<file path="config.mk">
export PLATFORM = asap7
export DESIGN_NAME = dvs_event_crop_ctrl
export DESIGN_NICKNAME = d
export VERILOG_FILES = /design/src/rtl/dvs_event_crop_ctrl.sv
export SDC_FILE = /design/constraint.sdc
export NUM_CORES = 1
export LEC_CHECK = 0
export ABC_AREA = 1
export BUFFER_PORTS_ARGS = -buffer_cell BUFx2_ASAP7_75t_R
export CAP_MARGIN = 20
export CORE_ASPECT_RATIO = 0.8
export CORE_UTILIZATION = 55
export CORNER = BC
export DETAILED_ROUTE_END_ITERATION = 12
export PLACE_DENSITY = 0.79
export SETUP_SLACK_MARGIN = 5.0
export SLEW_MARGIN = 10
export SYNTH_ARGS = -nofsm -noshare
export SYNTH_HDL_FRONTEND = slang
export SYNTH_SLANG_ARGS = --single-unit
</file>
<file path="constraint.sdc">
# times in ps, capacitances in fF
create_clock -name clk -period 390 [get_ports clk]
set_input_delay 0 -clock clk [delete_from_list [all_inputs] [get_ports clk]]
set_output_delay 0 -clock clk [all_outputs]
set_load 2 [all_outputs]
</file>
<file path="src/rtl/dvs_event_crop_ctrl.sv">
// DVS event crop controller: passes events inside a reconfigurable window, drains before reloading it.
// Optional drop counter enabled by defining DVS_CROP_DROP_COUNT_EN.
package dvs_ravens_pkg;
  localparam int unsigned DVS_X_ADDR_BITS = 8;
  localparam int unsigned DVS_Y_ADDR_BITS = 8;
endpackage

module dvs_event_crop_ctrl
  import dvs_ravens_pkg::*;
#(
  parameter int unsigned DEF_CORNER_X  = 0,
  parameter int unsigned DEF_CORNER_Y  = 0,
  parameter int unsigned DEF_WIDTH     = 100,
  parameter int unsigned DEF_HEIGHT    = 100,
  parameter int unsigned DROP_CNT_BITS = 16
) (
  input  logic                       clk,
  input  logic                       rst_n,
  input  logic                       in_valid,
  output logic                       in_ready,
  input  logic [DVS_X_ADDR_BITS-1:0] in_x,
  input  logic [DVS_Y_ADDR_BITS-1:0] in_y,
  input  logic                       in_pol,
  output logic                       out_valid,
  input  logic                       out_ready,
  output logic [DVS_X_ADDR_BITS-1:0] out_x,
  output logic [DVS_Y_ADDR_BITS-1:0] out_y,
  output logic                       out_pol,
  input  logic                       cfg_valid,
  output logic                       cfg_ready,
  input  logic [DVS_X_ADDR_BITS-1:0] cfg_corner_x,
  input  logic [DVS_X_ADDR_BITS-1:0] cfg_width,
  input  logic [DVS_Y_ADDR_BITS-1:0] cfg_corner_y,
  input  logic [DVS_Y_ADDR_BITS-1:0] cfg_height,
  output logic                       busy,
  output logic [DROP_CNT_BITS-1:0]   drop_count
);

  localparam int unsigned XW  = DVS_X_ADDR_BITS;
  localparam int unsigned YW  = DVS_Y_ADDR_BITS;
  localparam int unsigned XW1 = XW + 1;
  localparam int unsigned YW1 = YW + 1;

  typedef enum logic [1:0] {ST_RUN, ST_DRAIN, ST_LOAD} state_e;

  state_e        state_q, state_d;
  logic [XW-1:0] act_cx_q, act_cx_d, act_w_q, act_w_d;
  logic [YW-1:0] act_cy_q, act_cy_d, act_h_q, act_h_d;
  logic          out_valid_q, out_valid_d;
  logic [XW-1:0] out_x_q, out_x_d;
  logic [YW-1:0] out_y_q, out_y_d;
  logic          out_pol_q, out_pol_d;

  logic           accept;
  logic           in_win;
  logic [XW1-1:0] x_hi;
  logic [YW1-1:0] y_hi;

  // Bounds one bit wider so corner+size cannot wrap
  always_comb begin
    x_hi   = XW1'(act_cx_q) + XW1'(act_w_q);
    y_hi   = YW1'(act_cy_q) + YW1'(act_h_q);
    in_win = (in_x >= act_cx_q) && (XW1'(in_x) < x_hi) &&
             (in_y >= act_cy_q) && (YW1'(in_y) < y_hi);
  end

  assign in_ready  = (state_q == ST_RUN) && !cfg_valid && (!out_valid_q || out_ready);
  assign accept    = in_valid && in_ready;
  assign cfg_ready = (state_q == ST_LOAD);
  assign busy      = (state_q != ST_RUN);
  assign out_valid = out_valid_q;
  assign out_x     = out_x_q;
  assign out_y     = out_y_q;
  assign out_pol   = out_pol_q;

  always_comb begin
    state_d     = state_q;
    act_cx_d    = act_cx_q;
    act_cy_d    = act_cy_q;
    act_w_d     = act_w_q;
    act_h_d     = act_h_q;
    out_valid_d = out_valid_q;
    out_x_d     = out_x_q;
    out_y_d     = out_y_q;
    out_pol_d   = out_pol_q;

    case (state_q)
      ST_RUN:   if (cfg_valid) state_d = ST_DRAIN;
      ST_DRAIN: if (!out_valid_q || out_ready) state_d = ST_LOAD;
      ST_LOAD: begin
        act_cx_d = cfg_corner_x;
        act_cy_d = cfg_corner_y;
        act_w_d  = cfg_width;
        act_h_d  = cfg_height;
        state_d  = ST_RUN;
      end
      default:  state_d = ST_RUN;
    endcase

    // Out-of-window events are consumed without touching the output register
    if (accept && in_win) begin
      out_valid_d = 1'b1;
      out_x_d     = in_x;
      out_y_d     = in_y;
      out_pol_d   = in_pol;
    end else if (out_ready) begin
      out_valid_d = 1'b0;
    end
  end

  always_ff @(posedge clk or negedge rst_n) begin
    if (!rst_n) begin
      state_q     <= ST_RUN;
      act_cx_q    <= XW'(DEF_CORNER_X);
      act_cy_q    <= YW'(DEF_CORNER_Y);
      act_w_q     <= XW'(DEF_WIDTH);
      act_h_q     <= YW'(DEF_HEIGHT);
      out_valid_q <= 1'b0;
      out_x_q     <= '0;
      out_y_q     <= '0;
      out_pol_q   <= 1'b0;
    end else begin
      state_q     <= state_d;
      act_cx_q    <= act_cx_d;
      act_cy_q    <= act_cy_d;
      act_w_q     <= act_w_d;
      act_h_q     <= act_h_d;
      out_valid_q <= out_valid_d;
      out_x_q     <= out_x_d;
      out_y_q     <= out_y_d;
      out_pol_q   <= out_pol_d;
    end
  end

`ifdef DVS_CROP_DROP_COUNT_EN
  logic [DROP_CNT_BITS-1:0] drop_cnt_q, drop_cnt_d;

  // Saturating count of accepted out-of-window events
  always_comb begin
    drop_cnt_d = drop_cnt_q;
    if (accept && !in_win && (drop_cnt_q != '1)) drop_cnt_d = drop_cnt_q + DROP_CNT_BITS'(1);
  end

  always_ff @(posedge clk or negedge rst_n) begin
    if (!rst_n) drop_cnt_q <= '0;
    else        drop_cnt_q <= drop_cnt_d;
  end

  assign drop_count = drop_cnt_q;
`else
  assign drop_count = '0;
`endif

endmodule

</file>
==> results.py, run 1 <==
metrics = {
    "pwr": {
        "switching_share": 0.527,
        "power_density_nw_per_um2": 25500,
        "ir_worst_vdd_mv": 7.52,
        "leakagePower_nw": 48.3,
        "p_clk_frac": 0.046,
        "power.switching_w": 0.00123,
        "internal_power_w": 0.00110,
        "combPwrFrac": 0.740,
        "seqPwrFrac": 0.214,
    },
    "timing": {
        "rsz0062_at_grt": "no",
        "hold_viol_final": 4,
        "holdWs_ps": -5.09,
        "setup_slack_ps": 53.8,
        "tightest_slew_ps": 188,
        "fin_worst_skew_ps": 3.92,
        "setup_viol": 0,
        "slew_viol_final": 0,
        "fin_crit_ps": 336,
        "relSlewSlack": 0.413,
        "fin_crit_sh": 0.862,
        "fmax_mhz": 2970,
        "timing.setup.tns_ps": 0,
    },
    "cells_and_area": {
        "finish.instance_area_um2": 91.1,
        "diodes": 0,
        "final_core_util": 0.710,
        "drive_above_1_share": 0.380,
        "nets": 896,
        "area_growth_syn_to_layout_pct": 24.3,
    },
    "logic_synthesis": {
        "synth_top_area_share": 0.269,
        "syn_inst": 590,
        "synth_most_common_cell": "NOR2x1",
        "syn_area_um2": 73.3,
        "avgSynthCellArea_um2": 0.124,
        "synth_common_cells": "NOR2x1, INVx1, NAND2x1",
        "ys_ff_latch": 52,
        "yosysWarnings": 1,
        "ys.flop_type": "DFFASRHQNx1",
        "yosysSeqAreaShare": 0.269,
        "synth.distinct_cells": 34,
        "synthTopCellsByArea": "DFFASRHQNx1, NOR2x1, OAI21x1",
        "synthArstFlopShare": 1.00,
        "synth_top_cell_by_area": "DFFASRHQNx1",
    },
    "route": {
        "dr.pass1.iters": 2,
        "ant_nets": 0,
        "drc": 0,
        "drt_iter0_markers": 128,
        "post_drt_wl_per_cell_um": 1.51,
        "num_vias": 5458,
        "routed_wl_um": 1390,
        "via_per_inst": 5.97,
    },
    "critical_path": {
        "path_class": "reg2reg",
        "crit_slowest_cell": "DFFASRHQNx1",
        "cp_cell_sequence": "NOR2x1 -> INVx1 -> FAx1 -> AND2x2 -> INVx1 -> AO21x1 -> AOI21x1 -> NAND2x1 -> INVx1 -> OAI21x1 -> AOI21x1 -> NOR2x2 -> OAI21x1 -> NAND2x2",
        "max_stage_delay_ps": 62,
        "worstPathMaxFanout": 18,
        "rr_endpoint": "out_x[0]",
        "cpMostUsedCell": "INVx1",
        "worstSetupStartpointType": "flip-flop",
        "path_buf_inv": 3,
        "cp_top_family": "simple AND/OR/NAND/NOR gates",
        "arrival_ps": 371,
        "reg2reg_depth": 14,
        "crit_required_ps": 424,
        "r2r_setup_slack_ps": 54,
        "end_kind": "flip-flop",
        "r2r-start": "act_cy_q[0]",
        "worst-path-stages": 14,
    },
    "die": {
        "die_area_um2": 184,
        "die_width_um": 14.9,
        "row_count": 37,
        "die_y_um": 12.3,
        "initial_utilization": 0.571,
        "ioPinCount": 91,
        "coreArea_um2": 128,
    },
    "clock_tree": {
        "cts_setup_buffers": 0,
        "path_clk_slew_ps": 23,
        "clock_sink_count": 52,
        "cts_root_buf": "BUFx4",
        "ctsHtreeMaxLevel": 2,
        "cts.path.max_buffers": 2,
        "cts_tree": "done",
        "numCtsBuffers": 5,
        "clk_latency_ps": 46,
    },
    "placed_design": {
        "portBuffers": 74,
        "place_area_um2": 78.6,
        "hpwlAfterDp_um": 1030,
        "gp_congestion": 0.553,
        "post-place-ws_ps": 59.3,
    },
    "grt": {
        "grt_pass1_vias": 5321,
        "grt_max_degree": 53,
        "track_usage": 0.0965,
        "grt_pass1_wl_um": 2360,
        "overflow": 0,
    },
    "status": {
        "status": "finished with violations",
        "violations": "hold timing",
    },
    "min_path": {
        "hold_class": "in2async",
    },
    "flow_run": {
        "drv_cap": 0,
    },
}
## cells in the final DEF, fill, tap and decap left out, drive strengths merged, types with 3 or more instances in the layout
cell       count
BUF          244
NOR2         102
NAND2         74
INV           72
OAI21         61
DFFASRHQN     52
TIEHI         52
AO21          37
AOI21         36
NAND3         24
XNOR2         20
TIELO         16
XOR2          15
AND2          12
NOR3           6
AND3           4
OA21           3
AOI211         3
## power groups by stage
stage                     Sequential (W)  Clock (W)  Combinational [W]
after global placement          0.000499          0            0.00160
final                           0.000497   0.000107            0.00172
after floorplan                 0.000393          0            0.00167
after global routing            0.000507   0.000114            0.00180
after CTS                       0.000497   0.000108            0.00172
after detailed placement        0.000503          0            0.00162
## state kept, by name, indices dropped and copies added (netlist names), 2 cells and up
signal / count
out_y: 8
state_q: 2
act_cx_q: 8
act_w_q: 8
act_cy_q: 8
out_x: 8
act_h_q: 8
## worst max path at each step
stage / slack [ps] / end / startpoint
2_1_floorplan: 77 / out_x[0] / act_w_q[0]
3_3_place_gp: 66 / out_x[1] / act_cy_q[0]
3_5_place_dp: 59 / out_x[0] / act_cy_q[0]
4_1_cts: 57 / out_x[0] / act_cy_q[0]
5_1_grt: 40 / out_x[2] / act_cy_q[0]
6_report: 54 / out_x[0] / act_cy_q[0]
## cell type report
| class | count | area, um^2 |
|---|---|---|
| Sequential cell | 52 | 19.7 |
| Fill cell | 685 | 37.3 |
| Clock buffer | 6 | 0.583 |
| Timing Repair Buffer | 238 | 17.5 |
| Clock inverter | 2 | 0.190 |
| Tie cell | 68 | 2.97 |
| Inverter | 70 | 3.12 |
| Multi-Input combinational cell | 405 | 45.0 |
| Tap cell | 74 | 2.16 |
## worst register-to-register path: stages, from the launching register on
cell         delay [ps]
DFFASRHQNx1          62
NOR2x1               22
INVx1                12
FAx1                 62
AND2x2               23
INVx1                 6
AO21x1               15
AOI21x1               8
NAND2x1              12
INVx1                10
OAI21x1              11
AOI21x1              11
NOR2x2               37
OAI21x1              23
NAND2x2              12
## stage by stage
step	total power [W]	instances
final	0.00232	915
after CTS	0.00232	906
after global placement	0.00210	746
after floorplan	0.00206	656
after detailed placement	0.00212	746
after global routing	0.00243	915
## metal layers
layer / wire length, um / track usage
M2: 579 / 0.234
M3: 649 / 0.187
M4: 118 / 0.0271
M5: 39 / 0.0246
M6: 0 / 0
M7: 0 / 0
## what timing repair did
action | CTS | global route
hold buffers | 152 | 9
endpoints found under the hold margin | 98 | 9
resized for setup | 0 | 0
## logic make-up after synthesis
family / after synthesis / share of synthesized area
buffers and inverters: 131 / 0.118
adders and majority gates: 3 / 0.00736
AOI/OAI and AO/OA: 144 / 0.217
and+or+nand+nor: 223 / 0.311
other: 2 / 0.00119
xor gates and xnor gates: 35 / 0.0765
DFF: 52 / 0.269
Power figures use the tool's default switching activity.
==> run 2, diff against run 1 <==
--- a/config.mk
+++ b/config.mk
@@ -6,7 +6,7 @@
 export NUM_CORES = 1
 export LEC_CHECK = 0
 export ABC_AREA = 1
-export BUFFER_PORTS_ARGS = -buffer_cell BUFx2_ASAP7_75t_R
+export BUFFER_PORTS_ARGS = -buffer_cell BUFx3_ASAP7_75t_R
 export CAP_MARGIN = 20
 export CORE_ASPECT_RATIO = 0.8
 export CORE_UTILIZATION = 55
@@ -14,7 +14,6 @@
 export DETAILED_ROUTE_END_ITERATION = 12
 export PLACE_DENSITY = 0.79
 export SETUP_SLACK_MARGIN = 5.0
-export SLEW_MARGIN = 10
 export SYNTH_ARGS = -nofsm -noshare
 export SYNTH_HDL_FRONTEND = slang
 export SYNTH_SLANG_ARGS = --single-unit
==> run 2 against run 1 <==
The run still ends with hold timing unresolved. Global-route usage barely moved. Clock skew rose by 0.25 ps. Flip-flop and latch count did not move. Die area did not move. Core utilization rose by 1.8 points. First-iteration DRC count rose by 19%. Sequential share of layout area fell by 0.52 points. Via count rose by 0.59%. Clock power barely moved. Critical path depth fell by 1. Non-clock buffer count rose by 17. Critical path type unchanged. Largest cell class unchanged. Largest power group unchanged.
==> results.py, run 2 (synthesis results as in run 1) <==
metrics = {
    "status": {
        "violations": "hold timing",
        "status": "finished with violations",
    },
    "grt": {
        "grt_pass1_wl_um": 2360,
        "grt_pass1_vias": 5294,
        "overflow": 0,
        "grt_max_degree": 64,
        "track_usage": 0.0967,
    },
    "cells_and_area": {
        "finish.instance_area_um2": 93.4,
        "final_core_util": 0.727,
        "final_cell_mix": "BUFx2, NOR2x1, BUFx3",
        "fill_cells": 657,
        "final_common_cell": "BUFx2",
        "multiInputGateArea_um2": 45.0,
        "nets": 913,
        "diodes": 0,
        "seq_area_um2": 19.7,
        "fin_cells": 932,
        "drive_above_1_share": 0.393,
        "area_growth_syn_to_layout_pct": 27.4,
    },
    "die": {
        "die_width_um": 14.9,
        "row_count": 37,
        "ioPinCount": 91,
        "die_y_um": 12.3,
        "initial_utilization": 0.571,
        "coreArea_um2": 128,
        "die_area_um2": 184,
    },
    "route": {
        "ant_nets": 0,
        "post_drt_wl_per_cell_um": 1.53,
        "dr.pass1.iters": 4,
        "num_vias": 5490,
        "drc": 0,
        "drt_iter0_markers": 152,
        "routed_wl_um": 1430,
        "via_per_inst": 5.89,
    },
    "pwr": {
        "ir_worst_vdd_mv": 7.62,
        "switching_share": 0.523,
        "power.switching_w": 0.00123,
        "power_density_nw_per_um2": 25200,
        "combPwrFrac": 0.742,
        "internal_power_w": 0.00112,
        "leakagePower_nw": 51.0,
        "seqPwrFrac": 0.211,
        "p_clk_frac": 0.047,
    },
    "timing": {
        "fin_worst_skew_ps": 4.18,
        "timing.setup.tns_ps": 0,
        "slew_viol_final": 0,
        "rsz0062_at_grt": "no",
        "fmax_mhz": 2980,
        "holdWs_ps": -0.130,
        "tightest_slew_ps": 176,
        "hold_viol_final": 1,
        "fin_crit_sh": 0.861,
        "relSlewSlack": 0.450,
        "setup_viol": 0,
        "setup_slack_ps": 54.2,
        "fin_crit_ps": 336,
    },
    "critical_path": {
        "worstPathMaxFanout": 18,
        "end_kind": "flip-flop",
        "crit_required_ps": 422,
        "path_class": "reg2reg",
        "worstSetupStartpointType": "flip-flop",
        "arrival_ps": 367,
    },
    "clock_tree": {
        "cts.path.max_buffers": 2,
        "clock_sink_count": 52,
        "clk_latency_ps": 46,
        "path_clk_slew_ps": 24,
        "cts_root_buf": "BUFx4",
        "ctsHtreeMaxLevel": 2,
        "cts_tree": "done",
        "numCtsBuffers": 5,
    },
    "placed_design": {
        "gp_congestion": 0.555,
        "post-place-cells": 746,
        "hpwlAfterDp_um": 1030,
        "portBuffers": 74,
        "place_area_um2": 79.7,
        "post-place-ws_ps": 57.9,
    },
    "flow_run": {
        "drv_cap": 0,
    },
    "min_path": {
        "hold_class": "in2reg",
    },
}
-- run 2: layout make-up --
class,count,area share
multi-input cells,405,0.481
flip-flops and latches,52,0.211
repair buffers,255,0.211
inverters,70,0.0334
tie cells,68,0.0318
well taps,74,0.0231
clock buffers,6,0.00624
clock inverters,2,0.00203
-- run 2: stage by stage --
| step | hold slack, ps | total power, W |
|---|---|---|
| floorplan | -25.8 | 0.00206 |
| global placement | 13.8 | 0.00212 |
| detailed placement | 14.0 | 0.00215 |
| CTS | -2.19 | 0.00235 |
| global route | -0.314 | 0.00246 |
| finish | -0.130 | 0.00235 |
-- run 2: path summary, 6_finish.rpt --
check / startpoint / endpoint / slack, ps / cells past startpoint
min in group asynchronous: rst_n / act_w_q[5] / 6 / 6
max: act_cx_q[1] / out_y[2] / 54 / 13
max in group asynchronous: rst_n / act_w_q[2] / 298 / 6
max reg2reg: act_cx_q[1] / out_y[2] / 54 / 13
min reg2reg: out_pol / out_pol / 46 / 3
min: cfg_corner_y[0] / act_cy_q[0] / -0.1 / 5
-- run 2: power by group through the flow --
| stage | combinational, W | clock [W] | sequential, W |
|---|---|---|---|
| global route | 0.00183 | 0.000115 | 0.000508 |
| finish | 0.00175 | 0.000110 | 0.000498 |
| detailed placement | 0.00164 | 0 | 0.000503 |
| global placement | 0.00162 | 0 | 0.000499 |
| CTS | 0.00174 | 0.000109 | 0.000497 |
| floorplan | 0.00167 | 0 | 0.000393 |
-- run 2: routing by layer --
metal | vias up | GRT usage | routed length, um
M6 | 0 | 0 | 0
M1 | 2285 | - | -
M4 | 32 | 0.0312 | 125
M2 | 2921 | 0.232 | 587
M7 | - | 0 | 0
M5 | 0 | 0.0251 | 38
M3 | 252 | 0.186 | 679
-- run 2: worst max-delay path, cell delays in order (launching register included) --
cell	delay (ps)
DFFASRHQNx1	71
INVx1	21
FAx1	32
INVx1	27
AOI211x1	27
OAI21x1	17
AND3x1	25
INVx1	10
OAI21x1	7
AOI21x1	9
OAI21x1	10
BUFx3	30
OAI21x1	13
NAND2x1	13
-- run 2: what timing repair did --
action | 4_1_cts | 5_1_grt
hold buffers | 153 | 25
setup buffers | 0 | 0
endpoints found under the hold margin | 104 | 25
resized for setup | 0 | 0
